### config.mk
export PLATFORM = asap7
export DESIGN_NAME = serial_paralelo
export DESIGN_NICKNAME = d
export VERILOG_FILES = /design/src/rtl/serial_paralelo_pkg.sv /design/src/rtl/serial_paralelo.sv
export SDC_FILE = /design/constraint.sdc
export NUM_CORES = 1
export LEC_CHECK = 0
export BUFFER_PORTS_ARGS = -buffer_cell BUFx2_ASAP7_75t_R
export CAP_MARGIN = 20
export CORE_UTILIZATION = 55
export CORNER = WC
export CTS_CLUSTER_SIZE = 8
export DETAILED_ROUTE_END_ITERATION = 10
export PLACE_DENSITY = 0.77
export SLEW_MARGIN = 20
export SYNTH_ARGS = -nofsm -noshare
export SYNTH_HDL_FRONTEND = slang
export SYNTH_SLANG_ARGS = --single-unit
export TNS_END_PERCENT = 20
### constraint.sdc
# times in ps, capacitances in fF
create_clock -name clk_32f -period 740 [get_ports clk_32f]
set_input_delay 148 -clock clk_32f [delete_from_list [all_inputs] [get_ports clk_32f]]
set_output_delay 148 -clock clk_32f [all_outputs]
set_load 5 [all_outputs]
### src/rtl/serial_paralelo_pkg.sv
// Shared definitions for the serial-to-parallel receiver and its
// parallel-to-serial transmit stage: alignment symbol, lock depth and
// receiver state encoding.
package serial_paralelo_pkg;

   // Idle / alignment symbol sent by the transmitter whenever it has no data
   localparam logic [7:0] COMMA = 8'hBC;

   // Consecutive byte-aligned COMMA symbols needed before data is accepted
   localparam int unsigned LOCK_COUNT = 4;

   // Receiver alignment states
   typedef enum logic [1:0] {
      HUNT   = 2'b00,
      COUNT  = 2'b01,
      ACTIVE = 2'b10
   } state_t;

endpackage : serial_paralelo_pkg

### src/rtl/serial_paralelo.sv
// Serial-to-parallel receiver with COMMA-based byte alignment.
// HUNT looks for the COMMA at any bit phase, COUNT confirms LOCK_COUNT
// COMMAs on consecutive byte boundaries, and ACTIVE delivers every
// non-COMMA byte on data_out with a one-cycle valid_out strobe. Lock is
// only released by reset.
module serial_paralelo
   import serial_paralelo_pkg::*;
#(
   parameter logic [7:0]  COMMA      = serial_paralelo_pkg::COMMA,
   parameter int unsigned LOCK_COUNT = serial_paralelo_pkg::LOCK_COUNT
) (
   input  logic       clk_32f,
   input  logic       reset,
   input  logic       data_in,
   output logic [7:0] data_out,
   output logic       valid_out,
   output logic       active
);

   localparam int unsigned CNT_W = $clog2(LOCK_COUNT + 1);

   // Only the seven most recent bits are kept: the eighth bit of the shift
   // window would never be read, because the candidate byte already takes
   // the incoming bit straight from data_in.
   logic [6:0]       sr;
   logic [7:0]       cand;
   logic [2:0]       bit_cnt;
   logic [CNT_W-1:0] comma_cnt;
   state_t           state;
   state_t           state_next;
   logic             boundary;
   logic             is_comma;
   logic             lock_hit;

   // Candidate byte and the qualifiers derived from it and the counters
   always_comb begin
      cand     = {sr, data_in};
      is_comma = (cand == COMMA);
      boundary = (bit_cnt == 3'd7);
      lock_hit = (comma_cnt == CNT_W'(LOCK_COUNT - 1));
   end

   // Serial shift register, MSB arrives first
   always_ff @(posedge clk_32f) begin
      if (reset) begin
         sr <= 7'd0;
      end else begin
         sr <= cand[6:0];
      end
   end

   // Bit phase counter: held at zero while hunting, free-running once a
   // COMMA has fixed the byte phase
   always_ff @(posedge clk_32f) begin
      if (reset) begin
         bit_cnt <= 3'd0;
      end else begin
         case (state)
            HUNT:    bit_cnt <= 3'd0;
            COUNT:   bit_cnt <= bit_cnt + 3'd1;
            ACTIVE:  bit_cnt <= bit_cnt + 3'd1;
            default: bit_cnt <= 3'd0;
         endcase
      end
   end

   // Count of COMMAs seen on consecutive byte boundaries
   always_ff @(posedge clk_32f) begin
      if (reset) begin
         comma_cnt <= '0;
      end else begin
         case (state)
            HUNT: begin
               if (is_comma) begin
                  comma_cnt <= CNT_W'(1);
               end else begin
                  comma_cnt <= '0;
               end
            end
            COUNT: begin
               if (boundary) begin
                  if (is_comma) begin
                     comma_cnt <= comma_cnt + CNT_W'(1);
                  end else begin
                     comma_cnt <= '0;
                  end
               end else begin
                  comma_cnt <= comma_cnt;
               end
            end
            ACTIVE:  comma_cnt <= comma_cnt;
            default: comma_cnt <= '0;
         endcase
      end
   end

   // Alignment state register
   always_ff @(posedge clk_32f) begin
      if (reset) begin
         state <= HUNT;
      end else begin
         state <= state_next;
      end
   end

   // Next-state logic; a broken COMMA run sends the receiver back to HUNT
   always_comb begin
      state_next = state;
      case (state)
         HUNT: begin
            if (is_comma) begin
               state_next = COUNT;
            end else begin
               state_next = HUNT;
            end
         end
         COUNT: begin
            if (boundary) begin
               if (!is_comma) begin
                  state_next = HUNT;
               end else if (lock_hit) begin
                  state_next = ACTIVE;
               end else begin
                  state_next = COUNT;
               end
            end else begin
               state_next = COUNT;
            end
         end
         ACTIVE:  state_next = ACTIVE;
         default: state_next = HUNT;
      endcase
   end

   // Registered outputs: data byte capture, valid strobe and lock flag
   always_ff @(posedge clk_32f) begin
      if (reset) begin
         data_out  <= 8'h00;
         valid_out <= 1'b0;
         active    <= 1'b0;
      end else begin
         active <= (state_next == ACTIVE);
         if ((state == ACTIVE) && boundary && !is_comma) begin
            data_out  <= cand;
            valid_out <= 1'b1;
         end else begin
            data_out  <= data_out;
            valid_out <= 1'b0;
         end
      end
   end

endmodule : serial_paralelo
==> summary.md, run 1 <==
| Metric | Value |
|---|---|
| Max rail drop VDD | `around 1.4 mV` |
| Worst-skew pair later-pin latency | `about 70 ps` |
| CTS clk-pin slew, worst paths | `just over 60 ps` |
| Share of layout cells above drive strength 1 | `a little over a quarter` |
| Non-filler instance count after layout | `around 160` |
| Hold depth | `1` |
| Req. time, crit path | `791 ps` |
| Critical Path End | `data_out[7]` |
| Area occupied by multi-input gates | `between 6 and 7 sq um` |
| Final WL | `approximately 220 microns` |
| Int Power | `35.6 uW` |
| Syn avg cell area | `around 0.13 sq um` |
| Fillers | `~150` |
| Most common flop cell mapped by yosys | `DFFHQNx1` |
| Gr ovfl total | `0` |
| Die X | `approximately 7.2 microns` |
| Largest net degree at the start of global routing | `15` |
| Worst hold path startpoint | `sr[5]` |
| Setup_tns | `0 ps` |
| Tmin final | `459 ps` |
| Detail Route Antenna Nets | `0` |
| Root buf cell | `BUFx2` |
| Area growth syn-to-layout | `7.72%` |
| Asr flop ratio synth | `0%` |
| Global-route wire length before repair | `approximately 380 microns` |
| Die H | `just over 7 microns` |
| Max stage delay on crit path | `roughly 130 ps` |
| RSZ-0062 raised after global routing | `false` |
| Yosys cell types | `24` |
| Pre-antenna DRT Iters | `2` |
| Commonest non-fill, non-tap cells in the layout | `DFFHQNx1 (24), INVx1 (19), BUFx2 (15), NOR2x1 (8)` |
| Final GP Congestion | `0.473` |
| Commonest non-fill, non-tap cell in the layout | `DFFHQNx1` |
| CTS max path bufs | `2` |
| Reg2Reg Depth | `4` |
| Worst-Margin Slew | `~150 ps` |
| PortBufs | `12` |
| Final Hold Viols | `0` |
| Htree depth | `1` |
| CTS tree | `built` |
| CTS Sinks | `24` |
| Die area | `roughly 52 sq um` |
| Fin crit share | `62.0%` |
| Sequential area share after synthesis | `46.3%` |
| Layout Nets | `123` |
| Final setup vio count | `0` |
| Crit end category | `flop` |
| WP buf/inv | `0` |
| Startpoint Class | `flop` |
| Syn_nets | `120` |
| Drt drc | `0` |
| Clock power frac | `a little under a third` |
| Crit Path Class | `reg2reg` |
| Placed cell areas | `between 15 and 20 sq um` |
| Leakage power of the design | `a little over 0.2 uW` |
| Critical Path AT | `~510 ps` |
| CP startpoint | `sr[1]` |
| Relative slew slack | `a little over half` |
| CTS buffer count | `3` |
| Reg area | `approximately 7 sq um` |
| Setup WS pre-CTS | `roughly 280 ps` |
| Vias in the first global route | `roughly 860` |
| Crit Path Max Fanout | `14` |
| Core footprint | `26.6 sq um` |
| Worst hold-check path type | `reg2reg` |
| CP delay by family, top | `simple AND/OR/NAND/NOR gates` |
| Fin worst setup slack | `about 280 ps` |
| Setup bufs post-CTS | `0` |
| F_max | `between 2000 and 2500 MHz` |
| Max Cap Viol | `0` |
| Critical Path Stages | `4` |
| Pwr Density | `roughly 2800 nW/um^2` |
| Net Sw Frac | `a little over a fifth` |
| #FFs+latches synth | `24` |
| FF-to-FF End | `data_out[7]` |
| Warnings from Yosys | `1` |
| Total power | `45.4 uW` |
| Comb pwr share | `roughly 2.4%` |
| Synth Instances | `about 120` |
| Mapped Area | `roughly 15 sq um` |
| Cell Chain, Critical Path | `OR4x1 > OR5x1 > NAND2x1 > OA211x2` |
| Dpl cells | `153` |
| Outcome | `complete, no violations` |
| Switching pwr | `9.58 uW` |
| CP max-delay cell | `OR5x1` |
| Total track usage | `between 5 and 6%` |
| Post-CTS Hold Buffers | `0` |
| Via density | `5.80` |
| Post-CTS sizing | `0` |
| # rows | `19` |
| I/O pin count | `13` |
| R2R Path Start | `sr[1]` |
| Routed WL per cell | `1.37 microns` |
| Starting Density | `~57%` |
| Synth area leaders | `DFFHQNx1 (46%), INVx1 (5.5%), OA211x2 (5.4%), NOR2x1 (4.6%), BUFx2 (4.3%)` |
| DR iter-0 viols | `48` |
| Worst reg-to-reg setup slack | `281 ps` |
| Clk_skew | `between 6 and 7 ps` |
| Post-synth top area cell | `DFFHQNx1` |
| N_diodes | `0` |
| Seq pwr share | `67.0%` |
| Area share of the largest cell type after synthesis | `a little under half` |
| Vias | `just over 900` |
| Final instance area | `~16 sq um` |
| Final Max Tran Viols | `0` |
| Post-DP HPWL | `approximately 160 microns` |
## how the worst min path moves through the flow
| stage | end | slack (ps) |
|---|---|---|
| after floorplan | sr[6] | 78 |
| after global placement | sr[6] | 80 |
| after detailed placement | sr[6] | 80 |
| after CTS | sr[6] | 79 |
| after global routing | sr[6] | 83 |
| final | sr[6] | 79 |
## cell usage after synthesis, types with 2 or more instances
master,n
OR2x2,2
OR3x1,3
BUFx2,9
AND2x2,2
AO21x1,7
NOR2x1,8
AND3x1,7
DFFHQNx1,24
OAI21x1,2
BUFx3,4
OA211x2,7
OR5x1,4
INVx1,19
AOI21x1,2
NAND2x1,5
XOR2x2,2
OR4x1,3
## through the flow
stage | utilization [%] | hold WS [ps]
6_report | 61.2 | 79.2
3_3_place_gp | 60.0 | 79.7
5_1_grt | 61.2 | 83.0
2_1_floorplan | - | 78.2
4_1_cts | 61.2 | 78.6
3_5_place_dp | 60.0 | 79.7
## worst reg2reg max path: stages (launching register included)
cell and delay, ps:
DFFHQNx1 107, OR4x1 61, OR5x1 129, NAND2x1 82
OA211x2 59
## cells by family after synthesis
family / count (synthesis) / share of synthesized area, %
simple gates: 36 / 22.5
buf+inv: 33 / 13.1
flops: 24 / 46.3
compound gates: 21 / 14.9
xor+xnor: 3 / 3.18
## layout make-up
class / instances / area share [%]
sequential: 24 / 43.0
inverter: 19 / 5.10
tap: 38 / 6.80
multi-input combinational: 60 / 37.7
timing repair buffer: 12 / 5.37
clock buffer: 4 / 2.06
## sequential cells by signal, summed over array words and instances (netlist names)
signal     count
bit_cnt        3
sr             7
state          2
comma_cnt      3
data_out       8
valid_out      1
## power groups by stage
stage / Sequential, uW / Combinational [uW] / Clock (uW)
finish: 30.4 / 1.11 / 13.9
global route: 30.5 / 1.17 / 14.9
CTS: 30.4 / 1.11 / 14.0
detailed placement: 31.7 / 1.09 / 0
global placement: 31.7 / 1.08 / 0
floorplan: 31.7 / 0.896 / 0
## per-layer routing
layer | wire (microns) | global-route usage [%]
M2 | 88 | 13.3
M7 | 0 | 0
M4 | 15 | 2.19
M5 | 7 | 2.16
M6 | 0 | 0
M3 | 103 | 10.4
Power figures use the tool's default switching activity.
==> run 2: changes to the inputs <==
- ABC_AREA: unset -> 1
- clock period: 740 -> 470 ps (I/O delays scaled with it)
==> summary.md, run 2 <==
| Metric | Value |
|---|---|
| Post-CTS sizing | `0 (unchanged)` |
| Top flop regs | `data_out x8, sr x7` |
| RSZ-0062 raised after global routing | `false` |
| CTS max path bufs | `2 (unchanged)` |
| CP max-delay cell | `DFFHQNx1` |
| Die H | `7.47 microns (+3.2%)` |
| Most common flop cell mapped by yosys | `DFFHQNx1` |
| Gr ovfl total | `0 (unchanged)` |
| Commonest non-fill, non-tap cells in the layout | `DFFHQNx1 (24), INVx1 (21), NAND2x1 (17), BUFx2 (15), NOR2x1 (13)` |
| Area share of the largest cell type after synthesis | `42.5% (-3.8 points)` |
| Total power | `72.3 uW (+59%)` |
| Drt drc | `0 (unchanged)` |
| Starting Density | `59.5% (+2.6 points)` |
| I/O pin count | `13 (unchanged)` |
| Dpl cells | `175 (+14%)` |
| Htree depth | `1 (unchanged)` |
| Cell Chain, Critical Path | `INVx2 > BUFx2` |
| Global-route wire length before repair | `379 microns (unchanged)` |
| Relative slew slack | `52.3% (-2.1 points)` |
| Detail Route Antenna Nets | `0 (unchanged)` |
| Area growth syn-to-layout | `13.2%` |
| Mapped Area | `16.5 sq um (+9.0%)` |
| Routed WL per cell | `1.21 microns (-12%)` |
| Vias | `941 (+3.3%)` |
| Crit Path Max Fanout | `4 (-10)` |
| Critical Path End | `active` |
| Startpoint Class | `flop` |
| Most frequent cell after synthesis | `DFFHQNx1` |
| CTS clk-pin slew, worst paths | `60 ps (about the same)` |
| Leakage power of the design | `0.228 uW (+13%)` |
| Root buf cell | `BUFx2` |
| Largest register FFs | `8 (unchanged)` |
| Synth area leaders | `DFFHQNx1 (42%), NAND2x1 (9.0%), AOI21x1 (8.5%), OAI21x1 (7.8%), NOR2x1 (6.9%)` |
| Clk_skew | `7.76 ps (+0.820 ps)` |
| Core footprint | `27.7 sq um (+4.2%)` |
| Worst hold-check path type | `in2reg` |
| Post-CTS Hold Buffers | `0 (unchanged)` |
| Share of layout cells above drive strength 1 | `24.8% (-1.2 points)` |
| Pwr Density | `3880 nW/um^2 (+39%)` |
| Pre-antenna DRT Iters | `2 (unchanged)` |
| Post-DP HPWL | `172 microns (+8.6%)` |
| Max rail drop VDD | `1.86 mV (+31%)` |
| WP buf/inv | `2 (+2)` |
| Commonest non-fill, non-tap cell in the layout | `DFFHQNx1` |
| Outcome | `complete, no violations` |
| Final WL | `216 microns (+0.47%)` |
| Worst-skew pair later-pin latency | `73 ps (about the same)` |
| CP delay by family, top | `flip-flops` |
| Final Max Tran Viols | `0 (unchanged)` |
| Vias in the first global route | `920 (+7.5%)` |
| Setup bufs post-CTS | `0 (unchanged)` |
| # rows | `19 (unchanged)` |
| Largest net degree at the start of global routing | `19 (+4)` |
| Synth Instances | `127 (+8.5%)` |
| Setup_tns | `0 ps (unchanged)` |
| N_diodes | `0 (unchanged)` |
| Critical Path AT | `281 ps (-229 ps)` |
| Fin crit share | `79.8%` |
| Worst-Margin Slew | `153 ps (+6.61 ps)` |
| Reg2Reg Depth | `6 (+2)` |
| F_max | `2670 MHz` |
| PortBufs | `12 (unchanged)` |
| Tmin final | `around 380 ps` |
| FF-to-FF End | `data_out[5]` |
| Die area | `55.8 sq um (+6.5%)` |
| Layout Nets | `145 (+18%)` |
| Yosys cell types | `20 (-17%)` |
| Crit Path Class | `reg2out` |
| Synth cell count leaders | `DFFHQNx1 (24), INVx1 (21), NAND2x1 (17)` |
| Critical Path Stages | `2 (-2)` |
| R2R Path Start | `sr[3]` |
| CTS buffer count | `3 (unchanged)` |
| Post-synth top area cell | `DFFHQNx1` |
| Via density | `5.26 (-9.4%)` |
| Syn_nets | `130 (+8.3%)` |
| Syn avg cell area | `0.130 sq um (+0.39%)` |
| Warnings from Yosys | `1 (unchanged)` |
| Sequential area share after synthesis | `42.5% (-3.8 points)` |
| CP startpoint | `state[1]` |
| Worst reg-to-reg setup slack | `123 ps (-158 ps)` |
| CTS Sinks | `24 (unchanged)` |
| Asr flop ratio synth | `0% (unchanged)` |
| Die X | `7.47 microns (+3.2%)` |
| Most flop-heavy register | `data_out` |
| Final Hold Viols | `0 (unchanged)` |
| #FFs+latches synth | `24 (unchanged)` |
| Req. time, crit path | `376 ps (-415 ps)` |
| Crit end category | `output port` |
| Final GP Congestion | `0.490 (+3.7%)` |
| Max Cap Viol | `0 (unchanged)` |
| CTS tree | `built` |
| DR iter-0 viols | `19 (-60%)` |
| Non-filler instance count after layout | `179 (+14%)` |
| Total track usage | `5.09% (-0.60 points)` |
| Final setup vio count | `0 (unchanged)` |
| Max stage delay on crit path | `127 ps (-2 ps)` |
-- run 2: changes by cell type in the layout (fill, tap and decap cells not counted), moves of 5 or more --
| cell | before | now |
|---|---|---|
| NAND2x1 | 5 | 17 |
| OAI21x1 | 2 | 11 |
| OA211x2 | 7 | 0 |
| NOR2x1 | 8 | 13 |
| AOI21x1 | 2 | 12 |
| AO21x1 | 7 | 1 |
| AND3x1 | 7 | 2 |
-- run 2: metal layers --
metal	vias to the layer above	wire length, microns	GRT usage (%)
M6	0	0	0
M1	413	-	-
M4	16	7	1.38
M7	-	0	0
M5	0	10	2.14
M2	490	94	11.4
M3	22	103	9.88
-- run 2: worst register-to-register path, stage by stage (launching register included) --
cell and delay (ps):
DFFHQNx1 106, NOR2x1 36, NAND2x2 29, NOR2x2 49
NOR2x2 58, NAND2x1 26, AOI21x1 21
-- run 2: per-stage QoR --
stage / setup slack, ps / utilization (%) / cell area (sq um) / hold WS, ps
2_1_floorplan: 141 / - / 16.5 / 84.7
3_3_place_gp: 108 / 66.1 / 18.3 / 87.9
5_1_grt: 87.8 / 67.3 / 18.6 / 50.2
3_5_place_dp: 103 / 66.1 / 18.3 / 90.0
4_1_cts: 92.6 / 67.3 / 18.6 / 50.4
6_report: 94.8 / 67.3 / 18.6 / 51.8
-- run 2: where the power goes --
group	switching, uW	internal, uW
Sequential	0.337	47.5
Combinational	1.51	0.628
Clock	13.9	8.17
Total	15.7	56.3
-- run 2: how the worst min path moves through the flow --
stage / from / end / slack, ps / depth (start not counted)
floorplan: sr[0] / sr[1] / 85 / 1
detailed placement: sr[4] / sr[5] / 90 / 1
finish: data_in / sr[0] / 52 / 2
global placement: sr[2] / sr[3] / 88 / 1
CTS: data_in / sr[0] / 50 / 2
global route: data_in / sr[0] / 50 / 2
-- run 2: cell type report --
type	count	area, sq um
timing repair buffer	12	0.875
inverter	25	1.17
sequential	24	7.00
fill	156	9.05
multi-input combinational	76	8.16
clock buffer	4	0.335
tap	38	1.11
-- run 2: kinds of logic after synthesis --
kind of cell / share of synthesized area, %
XOR/XNOR: 0.973
flip-flops: 42.5
buffers and inverters: 7.96
AND/OR/NAND/NOR: 31.2
AO/OA/AOI/OAI: 17.4
